File: config.mk
export PLATFORM = ihp-sg13g2
export DESIGN_NAME = pop_sequencer
export DESIGN_NICKNAME = d
export VERILOG_FILES = /design/src/rtl/pop_pkg.sv /design/src/rtl/pop_phase_timer.sv /design/src/rtl/pop_sequencer.sv
export SDC_FILE = /design/constraint.sdc
export NUM_CORES = 1
export LEC_CHECK = 0
export CORE_MARGIN = 18
export CORE_UTILIZATION = 65
export CTS_BUF_LIST = sg13g2_buf_4 sg13g2_buf_8
export CTS_CLUSTER_DIAMETER = 50
export CTS_CLUSTER_SIZE = 6
export DETAILED_ROUTE_END_ITERATION = 12
export DONT_BUFFER_PORTS = 1
export PLACE_DENSITY = 0.84
export SETUP_SLACK_MARGIN = 0.05
export SLEW_MARGIN = 15
export SYNTH_ARGS = -nofsm -noshare
export SYNTH_HDL_FRONTEND = slang
export SYNTH_SLANG_ARGS = --single-unit
File: constraint.sdc
create_clock -name clk -period 2.3 [get_ports clk]
set_input_delay 0.115 -clock clk [delete_from_list [all_inputs] [get_ports clk]]
set_output_delay 0.115 -clock clk [all_outputs]
set_load 0.1 [all_outputs]
File: src/rtl/pop_pkg.sv
// Shared types and constants for the pulsed-optical-pumping sequencer:
// FSM states, configuration register map and power-on phase lengths.
package pop_pkg;

  typedef enum logic [3:0] {
    ST_IDLE,
    ST_PUMP,
    ST_GAP1,
    ST_MW1,
    ST_FREE,
    ST_MW2,
    ST_GAP2,
    ST_PROBE,
    ST_GAP3
  } pop_state_e;

  localparam logic [2:0] ADDR_PUMP    = 3'd0;
  localparam logic [2:0] ADDR_PI2     = 3'd1;
  localparam logic [2:0] ADDR_FREE    = 3'd2;
  localparam logic [2:0] ADDR_PROBE   = 3'd3;
  localparam logic [2:0] ADDR_SDELAY  = 3'd4;
  localparam logic [2:0] ADDR_SLEN    = 3'd5;
  localparam logic [2:0] ADDR_GAP     = 3'd6;
  localparam logic [2:0] ADDR_UNUSED  = 3'd7;

  localparam int unsigned DEF_PUMP    = 1000;
  localparam int unsigned DEF_PI2     = 1000;
  localparam int unsigned DEF_FREE    = 7500;
  localparam int unsigned DEF_PROBE   = 375;
  localparam int unsigned DEF_SDELAY  = 0;
  localparam int unsigned DEF_SLEN    = 125;
  localparam int unsigned DEF_GAP     = 125;

endpackage

File: src/rtl/pop_phase_timer.sv
// Loadable down counter shared by every sequencer phase; zero_o marks the
// final cycle of the phase being timed.
module pop_phase_timer #(
  parameter int WIDTH = 16
) (
  input  logic             clk,
  input  logic             reset,
  input  logic             load_i,
  input  logic             en_i,
  input  logic [WIDTH-1:0] load_val_i,
  output logic [WIDTH-1:0] count_o,
  output logic             zero_o
);

  logic [WIDTH-1:0] cnt_q;

  // Load has priority over counting; the counter parks at zero.
  always_ff @(posedge clk) begin
    if (reset) begin
      cnt_q <= '0;
    end else if (load_i) begin
      cnt_q <= load_val_i;
    end else if (en_i && (cnt_q != '0)) begin
      cnt_q <= cnt_q - WIDTH'(1);
    end else begin
      cnt_q <= cnt_q;
    end
  end

  assign count_o = cnt_q;
  assign zero_o  = (cnt_q == '0);

endmodule

File: src/rtl/pop_sequencer.sv
// POP experiment sequencer: pump -> pi/2 -> free precession -> pi/2 -> probe,
// with run-time phase lengths, repeat count, graceful stop and status pulses.
module pop_sequencer
  import pop_pkg::*;
#(
  parameter int WIDTH = 16,
  parameter int REP_W = 16
) (
  input  logic             clk,
  input  logic             reset,
  input  logic             start,
  input  logic             stop,
  input  logic [REP_W-1:0] repeat_count,
  input  logic             cfg_we,
  input  logic [2:0]       cfg_addr,
  input  logic [WIDTH-1:0] cfg_data,
  output logic             pump,
  output logic             mw,
  output logic             probe,
  output logic             sample,
  output logic             busy,
  output logic             seq_done,
  output logic             done
);

  localparam logic [WIDTH-1:0] CFG_DEF [7] = '{
    WIDTH'(DEF_PUMP), WIDTH'(DEF_PI2), WIDTH'(DEF_FREE), WIDTH'(DEF_PROBE),
    WIDTH'(DEF_SDELAY), WIDTH'(DEF_SLEN), WIDTH'(DEF_GAP)
  };

  // A programmed length of zero still occupies one cycle.
  function automatic logic [WIDTH-1:0] len_m1(input logic [WIDTH-1:0] len);
    return (len == '0) ? '0 : len - WIDTH'(1);
  endfunction

  pop_state_e       state_q, nxt_state_s;
  logic [WIDTH-1:0] shadow_q [7];
  logic [WIDTH-1:0] act_q [7];
  logic [WIDTH-1:0] k_q, k_nxt_s;
  logic [REP_W-1:0] rep_q, rep_tgt_q;
  logic             stop_pend_q;
  logic             pump_q, mw_q, probe_q, sample_q, busy_q, seq_done_q, done_q;

  logic [WIDTH-1:0] nxt_len_s, load_val_s, tmr_cnt_s, tmr_nxt_s;
  logic             tmr_zero_s, load_s, start_s, phase_end_s, end_run_s;
  logic             sample_d, seq_done_d, done_d;
  logic [WIDTH:0]   win_end_s;

  pop_phase_timer #(.WIDTH(WIDTH)) u_timer (
    .clk        (clk),
    .reset      (reset),
    .load_i     (load_s),
    .en_i       (state_q != ST_IDLE),
    .load_val_i (load_val_s),
    .count_o    (tmr_cnt_s),
    .zero_o     (tmr_zero_s)
  );

  assign start_s     = (state_q == ST_IDLE) && start;
  assign phase_end_s = (state_q != ST_IDLE) && tmr_zero_s;
  assign load_s      = start_s || phase_end_s;
  assign load_val_s  = len_m1(nxt_len_s);
  assign tmr_nxt_s   = load_s ? load_val_s : (tmr_cnt_s - WIDTH'(1));
  // The counter has not yet absorbed the seq_done of the current cycle.
  assign end_run_s   = stop_pend_q || stop ||
                       ((rep_tgt_q != '0) &&
                        (({1'b0, rep_q} + (REP_W+1)'(1)) == {1'b0, rep_tgt_q}));

  // Next phase and the length that the shared timer must load on entry.
  always_comb begin
    nxt_state_s = state_q;
    nxt_len_s   = shadow_q[ADDR_PUMP];
    case (state_q)
      ST_IDLE:  nxt_state_s = start ? ST_PUMP : ST_IDLE;
      ST_PUMP:  begin nxt_state_s = phase_end_s ? ST_GAP1 : ST_PUMP;  nxt_len_s = act_q[ADDR_GAP];   end
      ST_GAP1:  begin nxt_state_s = phase_end_s ? ST_MW1 : ST_GAP1;   nxt_len_s = act_q[ADDR_PI2];   end
      ST_MW1:   begin nxt_state_s = phase_end_s ? ST_FREE : ST_MW1;   nxt_len_s = act_q[ADDR_FREE];  end
      ST_FREE:  begin nxt_state_s = phase_end_s ? ST_MW2 : ST_FREE;   nxt_len_s = act_q[ADDR_PI2];   end
      ST_MW2:   begin nxt_state_s = phase_end_s ? ST_GAP2 : ST_MW2;   nxt_len_s = act_q[ADDR_GAP];   end
      ST_GAP2:  begin nxt_state_s = phase_end_s ? ST_PROBE : ST_GAP2; nxt_len_s = act_q[ADDR_PROBE]; end
      ST_PROBE: begin nxt_state_s = phase_end_s ? ST_GAP3 : ST_PROBE; nxt_len_s = act_q[ADDR_GAP];   end
      ST_GAP3:  nxt_state_s = !phase_end_s ? ST_GAP3 : (end_run_s ? ST_IDLE : ST_PUMP);
      default:  nxt_state_s = ST_IDLE;
    endcase
  end

  // Probe-relative index and the registered-output look-ahead terms.
  always_comb begin
    k_nxt_s    = (state_q == ST_PROBE) ? (k_q + WIDTH'(1)) : '0;
    win_end_s  = {1'b0, act_q[ADDR_SDELAY]} + {1'b0, act_q[ADDR_SLEN]};
    sample_d   = (nxt_state_s == ST_PROBE) &&
                 (k_nxt_s >= act_q[ADDR_SDELAY]) &&
                 ({1'b0, k_nxt_s} < win_end_s) &&
                 (k_nxt_s < act_q[ADDR_PROBE]);
    seq_done_d = (nxt_state_s == ST_GAP3) && (tmr_nxt_s == '0);
    done_d     = (state_q == ST_GAP3) && phase_end_s && end_run_s;
  end

  // State, configuration copies, run bookkeeping and registered gates.
  always_ff @(posedge clk) begin
    if (reset) begin
      state_q     <= ST_IDLE;
      shadow_q    <= CFG_DEF;
      act_q       <= CFG_DEF;
      k_q         <= '0;
      rep_q       <= '0;
      rep_tgt_q   <= '0;
      stop_pend_q <= 1'b0;
      pump_q      <= 1'b0;
      mw_q        <= 1'b0;
      probe_q     <= 1'b0;
      sample_q    <= 1'b0;
      busy_q      <= 1'b0;
      seq_done_q  <= 1'b0;
      done_q      <= 1'b0;
    end else begin
      state_q <= nxt_state_s;
      k_q     <= k_nxt_s;
      if (cfg_we && (cfg_addr != ADDR_UNUSED)) begin
        shadow_q[cfg_addr] <= cfg_data;
      end
      // The active copy sees the shadow value from before this edge's write.
      if (load_s && (nxt_state_s == ST_PUMP)) begin
        act_q <= shadow_q;
      end
      if (start_s) begin
        rep_q     <= '0;
        rep_tgt_q <= repeat_count;
      end else if (seq_done_q) begin
        rep_q <= rep_q + REP_W'(1);
      end
      if (nxt_state_s == ST_IDLE) begin
        stop_pend_q <= 1'b0;
      end else if (stop && (state_q != ST_IDLE)) begin
        stop_pend_q <= 1'b1;
      end
      pump_q     <= (nxt_state_s == ST_PUMP);
      mw_q       <= (nxt_state_s == ST_MW1) || (nxt_state_s == ST_MW2);
      probe_q    <= (nxt_state_s == ST_PROBE);
      sample_q   <= sample_d;
      busy_q     <= (nxt_state_s != ST_IDLE);
      seq_done_q <= seq_done_d;
      done_q     <= done_d;
    end
  end

  assign pump     = pump_q;
  assign mw       = mw_q;
  assign probe    = probe_q;
  assign sample   = sample_q;
  assign busy     = busy_q;
  assign seq_done = seq_done_q;
  assign done     = done_q;

endmodule

# Word level (Yosys, flattened, before mapping)
# Cells that the tools add are included.
[word_totals]
reg_bits = 284
output_inout_bits = 7
in_bits = 40
[classes]
mux = 20
order_cmp = 5
bitwise = 1
reduce_logical = 32
add_sub_neg = 6
eq_ne = 15
[ops]
columns = ["cell", "count"]
rows = [
  ["$bwmux W112", 1],
  ["$mux W16", 6],
  ["$pmux W16 S4", 1],
  ["$demux W16 S3", 1],
  ["$logic_not A16 Y1", 3],
  ["$pmux W4 S9", 1],
  ["$add A16 B1 Y16 const B", 2],
  ["$reduce_bool A16 Y1", 2],
  ["$sub A16 B1 Y16 const B", 2],
  ["$eq A4 B3 Y1 const B", 6],
  ["$add A16 B1 Y17 const B", 1],
  ["$add A16 B16 Y17", 1],
  ["$eq A17 B16 Y1", 1],
  ["$lt A16 B17 Y1", 1],
  ["$ge A16 B16 Y1", 1],
  ["$lt A16 B16 Y1", 1],
  ["$logic_and A1 B1 Y1", 14],
  ["$eq A4 B2 Y1 const B", 3],
  ["$eq A4 B1 Y1 const B", 2],
  ["$eq A4 B4 Y1 const B", 2],
  ["$logic_not A4 Y1", 2],
  ["$mux W4", 2],
  ["$reduce_bool A4 Y1", 2],
  ["$reduce_or A2 Y1", 3],
  ["other kinds (10)", 18],
]

# Depth between registers and ports, before layout
# Gate-level depths: netlist of run 1.
[depth]
ltp_word = 11
depth_mapped = 17
depth_no_buf = 11

# By module
# Synthesis of run 1 repeated with hierarchy kept, for this count alone.
[hier_totals]
hier_cells = 2120
hier_area_um2 = 30678.4
[modules_own_cells]
columns = ["module", "cells_each", "n_inst", "area_per_inst_um2"]
rows = [
  ["pop_sequencer", 1999, 1, 28864.0],
  ["pop_phase_timer", 121, 1, 1814.4],
]

# Worst setup path before layout of run 1
# No wires, ideal clock.
[synth_path]
path_type = "register to register"
start = "register u_timer.cnt_q[0] (netlist: u_timer.count_o[0])"
end = "register sample_q (netlist: sample)"
stages_incl_launch_ff = 16
t_required_ns = 2.180
setup_time_ns = 0.120
arrival_time_ns = 1.950
path_slack_ns = 0.230
path_cell_list = "dfrbpq_1 buf_8 or4_1 buf_4 nor4_2 nand4_1 buf_4 or2_1 buf_2 nor4_2 a21oi_2 or2_1 buf_2 nor4_2 and4_1 and4_1"
[synth_between]
elab_chain_len = 8
[synth_rtl]
columns = ["element", "line_no", "rtl"]
rows = [
  ["from (decl)", "pop_phase_timer.sv:15", "logic [WIDTH-1:0] cnt_q;"],
  ["from (signal assigned)", "pop_phase_timer.sv:22", "cnt_q <= load_val_i;"],
  ["from (signal assigned)", "pop_phase_timer.sv:24", "cnt_q <= cnt_q - WIDTH'(1);"],
  ["from (signal assigned)", "pop_phase_timer.sv:26", "cnt_q <= cnt_q;"],
  ["$logic_not A16 Y1 *", "pop_phase_timer.sv:31", "assign zero_o = (cnt_q == '0);"],
  ["$logic_and A1 B1 Y1 *", "pop_sequencer.sv:60", "assign phase_end_s = (state_q != ST_IDLE) && tmr_zero_s;"],
  ["$mux W4 (tied with other cells)", "pop_sequencer.sv:82", "ST_GAP3: nxt_state_s = !phase_end_s ? ST_GAP3 : (end_run_s ? ST_IDLE : ST_PUMP);"],
  ["$pmux W4 S9 *", "pop_sequencer.sv:73", "case (state_q)"],
  ["$eq A4 B3 Y1 *", "pop_sequencer.sv:91", "sample_d = (nxt_state_s == ST_PROBE) &&"],
  ["$logic_and A1 B1 Y1 *", "pop_sequencer.sv:91", ""],
  ["$logic_and A1 B1 Y1 *", "pop_sequencer.sv:92", "(k_nxt_s >= act_q[ADDR_SDELAY]) &&"],
  ["$logic_and A1 B1 Y1 *", "pop_sequencer.sv:93", "({1'b0, k_nxt_s} < win_end_s) &&"],
  ["to (signal assigned)", "pop_sequencer.sv:140", "sample_q <= sample_d;"],
  ["to (decl)", "pop_sequencer.sv:42", "logic pump_q, mw_q, probe_q, sample_q, busy_q, seq_done_q, done_q;"],
]
# Mark *: on every way between the ends. The rest lies on a longest branch, timed or not.
# A chain may end at the register's enable or synchronous reset.

# Worst setup path after layout of run 1
[layout_path]
start = "register state_q[2]"
end = "register seq_done_q (netlist: seq_done)"
[layout_between]
elab_chain_len = 8
[layout_rtl]
columns = ["element", "line_no", "rtl"]
rows = [
  ["from (decl)", "pop_sequencer.sv:36", "pop_state_e state_q, nxt_state_s;"],
  ["from (signal assigned)", "pop_sequencer.sv:117", "state_q <= nxt_state_s;"],
  ["$eq A4 B3 Y1 (tied with other cells)", "pop_sequencer.sv:73", ""],
  ["$reduce_or A3 Y1 (no line) / $reduce_or A2 Y1 (equally long branches)", "--", ""],
  ["$pmux W16 S4", "pop_sequencer.sv:73", ""],
  ["$sub A16 B1 Y16 / $logic_not A16 Y1 (equally long branches)", "pop_sequencer.sv:33", "return (len == '0) ? '0 : len - WIDTH'(1);"],
  ["$mux W16", "pop_sequencer.sv:33", ""],
  ["$mux W16", "pop_sequencer.sv:63", "assign tmr_nxt_s = load_s ? load_val_s : (tmr_cnt_s - WIDTH'(1));"],
  ["$logic_not A16 Y1", "pop_sequencer.sv:95", "seq_done_d = (nxt_state_s == ST_GAP3) && (tmr_nxt_s == '0);"],
  ["$logic_and A1 B1 Y1 *", "pop_sequencer.sv:95", ""],
  ["to (signal assigned)", "pop_sequencer.sv:142", "seq_done_q <= seq_done_d;"],
  ["to (decl)", "pop_sequencer.sv:42", ""],
]
# Marks and branches as above.

==> results of run 1 <==
## per-stage QoR
stage | cell area (um^2) | hold WS [ns] | setup WS [ns] | util [%]
floorplan | 32700 | 0.221 | 0.230 | -
global placement | 31700 | 0.227 | -0.140 | 67.9
detailed placement | 31700 | 0.226 | -0.214 | 67.9
CTS | 34800 | -0.0527 | 0.0506 | 74.5
global route | 35600 | 0.00737 | -0.227 | 76.4
finish | 35600 | -0.0841 | -0.143 | 76.4
## final timing paths
path / to / slack, ns / cells past startpoint
setup / recovery: seq_done / -0.14 / 14
hold / removal: u_timer.count_o[2] / -0.08 / 1
setup reg to reg: seq_done / -0.14 / 14
hold reg to reg: act_q[59] / 0.29 / 2
## cell families (layout without fill, tap and decap cells)
group,count (synthesis),after routing,synth area share [%]
AND/OR/NAND/NOR,1026,1026,27.9
multiplexers,24,24,1.42
other,1,284,0.0237
buffers and inverters,298,471,9.22
AO/OA/AOI/OAI,372,372,11.9
XOR/XNOR,86,86,4.08
flip-flops,284,284,45.4
## metal layers
metal / global-route usage, % / share of wire [%]
Metal2: 31.8 / 50
Metal3: 19.4 / 43
Metal4: 0.640 / 6.9
Metal5: 0 / 0.023
## flip-flops by register name (all words and copies together), names as in the netlist
signal,count
shadow_q,112
rep_q,16
pump,1
k_q,16
busy,1
seq_done,1
sample,1
probe,1
mw,1
u_timer.count_o,16
state_q,4
stop_pend_q,1
act_q,96
done,1
rep_tgt_q,16
## Yosys cell counts, types with 16 or more instances
cell / n
a21o_1: 19
a21oi_1: 200
a221oi_1: 23
a22oi_1: 45
and2_1: 37
buf_1: 147
buf_2: 51
buf_4: 30
buf_8: 22
dfrbpq_1: 284
inv_1: 46
mux2_1: 24
nand2_1: 535
nand2b_1: 36
nand3_1: 118
nand4_1: 28
nor2_1: 108
nor3_1: 48
nor4_1: 16
o21ai_1: 84
or2_1: 28
xnor2_1: 46
xor2_1: 40
## final cells by class
| type | count | share of cell area [%] |
|---|---|---|
| clock buffers | 67 | 4.44 |
| multi-input cells | 1508 | 39.5 |
| inverters | 46 | 0.703 |
| flip-flops and latches | 284 | 39.1 |
| tie cells | 284 | 5.78 |
| clock inverters | 9 | 0.173 |
| repair buffers | 349 | 10.3 |
## worst reg2reg max path, stage by stage, from the launching register on
cell      delay, ns
dfrbpq_2       0.20
nand2b_2       0.17
buf_1          0.11
buf_1          0.08
mux2_1         0.18
a21o_1         0.14
o21ai_1        0.12
or4_1          0.26
buf_1          0.13
nor4_2         0.14
xor2_1         0.13
nand3_1        0.10
and4_1         0.20
nand4_1        0.18
nor4_2         0.16
## power by group through the flow
| stage | sequential, uW | clock, uW | combinational (uW) |
|---|---|---|---|
| 4_1_cts | 6930 | 3560 | 1120 |
| 3_5_place_dp | 6980 | 0 | 989 |
| 2_1_floorplan | 6920 | 0 | 921 |
| 6_report | 6930 | 3570 | 1270 |
| 5_1_grt | 6940 | 3770 | 1380 |
| 3_3_place_gp | 6980 | 0 | 950 |
## what timing repair did
action,4_1_cts,5_1_grt
endpoints found under the setup margin,99,99
endpoints found under the hold margin,161,36
gates resized for setup,14,73
pin swaps,16,56
setup buffers,16,55
hold buffers,76,3
==> impl_metrics.tcl, run 1 <==
set metrics [dict create \
    status "finished, violations left" \
    failed_checks "negative hold slack, max-fanout violations, negative setup slack" \
    multiInputGateArea_um2 14100 \
    finalPower_uw 11800 \
    crit_chain "nand2b_2, buf_1, buf_1, mux2_1, a21o_1, o21ai_1, or4_1, buf_1, nor4_2, xor2_1, nand3_1, and4_1, nand4_1, nor4_2" \
    setup_violations 2 \
    place_inst 2321 \
    finalHoldViolations 40 \
    ys_ff_latch 284 \
    pwr-share-comb_pct 10.8 \
    boundaryPins 47 \
    critical-path-top-delay-family "simple AND/OR/NAND/NOR gates" \
    post-route-worst-setup-slack_ns -0.143 \
    worstHoldPathType "input port to flip-flop" \
    port_buffers 0 \
    finalCriticalPeriod_ns 2.44 \
    antenna_found_initial 1 \
    crit_top_cell "buf_1" \
    seq_area_frac_synth_pct 45.4 \
    grt_first_pass_wirelength_mm 97.8 \
    peakVddDrop_v 0.00672 \
    insertion_delay_ns 0.31 \
    timing.rr.start "state_q[2]" \
    skew_ns 0.0145 \
    start_util_pct 65.7 \
    cpPeakStageDelay_ns 0.26 \
    timing.setup.critical_path_class "flip-flop to flip-flop" \
    ys.flop_type "dfrbpq_1" \
    cts_buffer_depth 3 \
    drv_fanout 1 \
    relSlewSlack_pct 81.1 \
    pwr-share-seq_pct 58.9 \
    wl_metal2_mm 32.5 \
    grtUsageTotal_pct 12.6 \
    final_common_cell "nand2_1" \
    cts_root_buffer "buf_8" \
    final_cell_mix "nand2_1, tiehi, dfrbpq_1, buf_1, a21oi_1" \
    worst_path_max_delay_cell "or4_1" \
    holdWs_ns -0.0841 \
    setup_tns_ns -0.190 \
    critical_path_arrival_ns 2.60 \
    synthesis.area_um2 30600 \
    p_per_area_nw_per_um2 331 \
    metal3_length_mm 27.9 \
    cp-startpoint "state_q[2]" \
    pwr-share-clk_pct 30.3 \
    grt_max_degree 183 \
    rows 57 \
    avgViaCountPerCell 6.14 \
    synth_area_leaders "dfrbpq_1, nand2_1, a21oi_1" \
    clk_pin_slew_ns 0.03 \
    ys_warn_count 1 \
    die_area_um2 64000 \
    crit_buf_inv 3 \
    p_switching_uw 2290 \
    tap_cells 0 \
    avgSynthCellArea_um2 14.6 \
    gp_congestion 0.504 \
    cts_tree "done" \
    dp_hpwl_mm 45.7 \
    grt_setup_unrepaired "yes" \
    yosys.area.top_type_share_pct 45.4 \
    n_fill_cell 1913 \
    cts.sinks 284 \
    drv_slew 0 \
    p_int_uw 9480 \
    worstPathRequired_ns 2.46 \
    layout.cells.non_filler 2547 \
    fin_crit_sh_pct 106 \
    max_cap_viol_count 0 \
    overflow 0 \
    critPathLaunchType "flip-flop" \
    nets 2573 \
    drc 0 \
    cts_buffers 60 \
    htree_num_levels 3 \
    drive_gt1_share_pct 7.42 \
    die_w_um 253 \
    power.share.switching_pct 19.5 \
    drtIter0Drc 1085 \
    core_um2 46600 \
    p_leak_uw 0.921 \
    worst_pin_slew_ns 0.473 \
    wl_per_cell_um 25.5 \
    first_pass_iters 5 \
    worst-path-max-fanout 5 \
    ys_types 38 \
    wl_metal4_mm 4.45 \
    die_y_um 253 \
    ant_nets 0 \
    syn-instance-count 2091 \
    route.vias.total 15600 \
    clock.fmax_mhz 409 \
    hp-start "reset" \
    grt_pass1_vias 14800 \
    syn_to_final_growth_pct 16.4 \
    crit_path_end_kind "flip-flop" \
    seqCellArea_um2 13900 \
    synth_top_area_cell "dfrbpq_1" \
    wirelength_mm 64.9 \
    diodes 0 \
]
Power figures use the tool's default switching activity.
==> run 2: changes to the inputs <==
--- a/config.mk
+++ b/config.mk
@@ -6,13 +6,12 @@
 export NUM_CORES = 1
 export LEC_CHECK = 0
 export CORE_MARGIN = 18
-export CORE_UTILIZATION = 65
+export CORE_UTILIZATION = 40
 export CTS_BUF_LIST = sg13g2_buf_4 sg13g2_buf_8
 export CTS_CLUSTER_DIAMETER = 50
 export CTS_CLUSTER_SIZE = 6
 export DETAILED_ROUTE_END_ITERATION = 12
 export DONT_BUFFER_PORTS = 1
-export PLACE_DENSITY = 0.84
 export SETUP_SLACK_MARGIN = 0.05
 export SLEW_MARGIN = 15
 export SYNTH_ARGS = -nofsm -noshare
==> impl_metrics.tcl, run 2 (same netlist as run 1, synthesis figures left out) <==
set metrics [dict create \
    boundaryPins 47 \
    wl_metal2_mm 30.8 \
    nets 2536 \
    port_buffers 0 \
    critical-path-top-delay-family "simple AND/OR/NAND/NOR gates" \
    grt_pass1_vias 14800 \
    wirelength_mm 63.7 \
    gp_congestion 0.508 \
    rows 72 \
    clock.fmax_mhz 443 \
    cts_buffers 74 \
    drv_fanout 1 \
    worstPathRequired_ns 2.49 \
    cp-startpoint "state_q[2]" \
    worst-path-max-fanout 7 \
    wl_metal4_mm 2.96 \
    setup_violations 0 \
    grt_first_pass_wirelength_mm 97.6 \
    start_util_pct 40.8 \
    finalCriticalPeriod_ns 2.26 \
    first_pass_iters 5 \
    p_per_area_nw_per_um2 356 \
    failed_checks "negative hold slack, max-fanout violations" \
    metal3_length_mm 29.8 \
    final_cell_mix "nand2_1, tiehi, dfrbpq_1, buf_1, a21oi_1" \
    status "finished, violations left" \
    drv_slew 0 \
    die_y_um 313 \
    cts_root_buffer "buf_8" \
    max_cap_viol_count 0 \
    critical_path_arrival_ns 2.45 \
    final_common_cell "nand2_1" \
    timing.setup.critical_path_class "flip-flop to flip-flop" \
    wl_per_cell_um 25.2 \
    grt_max_degree 106 \
    clk_pin_slew_ns 0.03 \
    largest_reg_flops 112 \
    tap_cells 0 \
    die_area_um2 97800 \
    overflow 0 \
    setup_tns_ns 0 \
    drc 0 \
    worst_pin_slew_ns 0.574 \
    grtUsageTotal_pct 8.38 \
    core_um2 75100 \
    cts_tree "done" \
    crit_chain "nand2b_2, mux2_1, a22oi_1, nand4_1, or4_1, nor4_2, buf_1, xor2_1, nand3_1, and4_1, nand4_1, nor4_2" \
    holdWs_ns -0.0980 \
    top_register "shadow_q" \
    worst_path_max_delay_cell "or4_1" \
    route.vias.total 14800 \
    antenna_found_initial 0 \
    drive_gt1_share_pct 7.77 \
    grt_setup_unrepaired "yes" \
    avgViaCountPerCell 5.87 \
    fin_crit_sh_pct 98.0 \
    timing.rr.start "state_q[2]" \
    hp-start "reset" \
    finalHoldViolations 101 \
    skew_ns 0.0254 \
    p_leak_uw 2.65 \
    syn_to_final_growth_pct 15.0 \
    htree_num_levels 4 \
    insertion_delay_ns 0.35 \
    crit_path_end_kind "flip-flop" \
    largestRegisters "shadow_q (112), act_q (96)" \
    peakVddDrop_v 0.0105 \
    die_w_um 313 \
    worstHoldPathType "input port to flip-flop" \
    relSlewSlack_pct 77.1 \
    cpPeakStageDelay_ns 0.34 \
    dp_hpwl_mm 47.0 \
    cts.sinks 284 \
    crit_buf_inv 1 \
    ant_nets 0 \
    drtIter0Drc 976 \
    critPathLaunchType "flip-flop" \
    cts_buffer_depth 3 \
]
[run 2: cell types whose count changed in the layout (fill, tap and decap cells not counted), moves of 4 or more]
cell           change
a21oi_1            +5
a21oi_2            -5
buf_1              -5
buf_2              +6
buf_4              -4
buf_8             +16
dlygate4sd3_1     -41
inv_1              +5
nand2_1            +7
nand2_2            -7
[run 2: path summary, 6_finish.rpt]
kind / end / slack (ns) / depth (start not counted)
setup reg to reg: seq_done / 0.04 / 12
hold / removal: act_q[57] / -0.1 / 1
setup / recovery: seq_done / 0.04 / 12
hold reg to reg: act_q[57] / 0.27 / 2
[run 2: layout make-up]
| type | count | area (um^2) |
|---|---|---|
| tie cells | 284 | 2060 |
| fillers | 4510 | 39900 |
| clock inverters | 16 | 114 |
| inverters | 46 | 250 |
| diodes | 3 | 16.3 |
| clock buffers | 88 | 2080 |
| multi-input cells | 1508 | 14000 |
| repair buffers | 298 | 2770 |
| flip-flops and latches | 284 | 13900 |
[run 2: timing repair]
| action | 4_1_cts | 5_1_grt |
|---|---|---|
| setup buffers | 6 | 55 |
| endpoints found under the setup margin | 2 | 102 |
| pin swaps | 6 | 52 |
| resized for setup | 4 | 54 |
| hold endpoints to repair | 158 | 0 |
| hold buffers | 37 | 0 |
[run 2: stage by stage]
stage	worst slack, ns	area [um^2]	utilization, %	cells	power [uW]
global route	-0.0705	35200	46.9	2524	12900
CTS	0.0505	34500	45.9	2455	12500
finish	0.0450	35200	46.9	2527	12500
detailed placement	-0.0182	31600	42.1	2308	7990
floorplan	0.230	32700	-	2374	7840
global placement	0.0476	31600	42.1	2308	7970
[run 2: routing by layer]
| layer | global-route usage [%] | vias up | share of wire, % |
|---|---|---|---|
| Metal5 | 0 | - | 0.052 |
| Metal4 | 0.248 | 4 | 4.7 |
| Metal3 | 14.3 | 398 | 47 |
| Metal2 | 19.5 | 6736 | 48 |
| Metal1 | - | 7700 | - |
[run 2: worst reg2reg max path: stages, from the launching register on]
cell	delay, ns
dfrbpq_2	0.20
nand2b_2	0.20
mux2_1	0.16
a22oi_1	0.11
nand4_1	0.17
or4_1	0.34
nor4_2	0.22
buf_1	0.12
xor2_1	0.07
nand3_1	0.07
and4_1	0.15
nand4_1	0.13
nor4_2	0.15
[run 2: report_power, final]
group	total, uW	switching, uW	internal, uW
registers	6940	138	6800
logic	1180	703	481
clock network	4420	1590	2830
total	12500	2430	10100
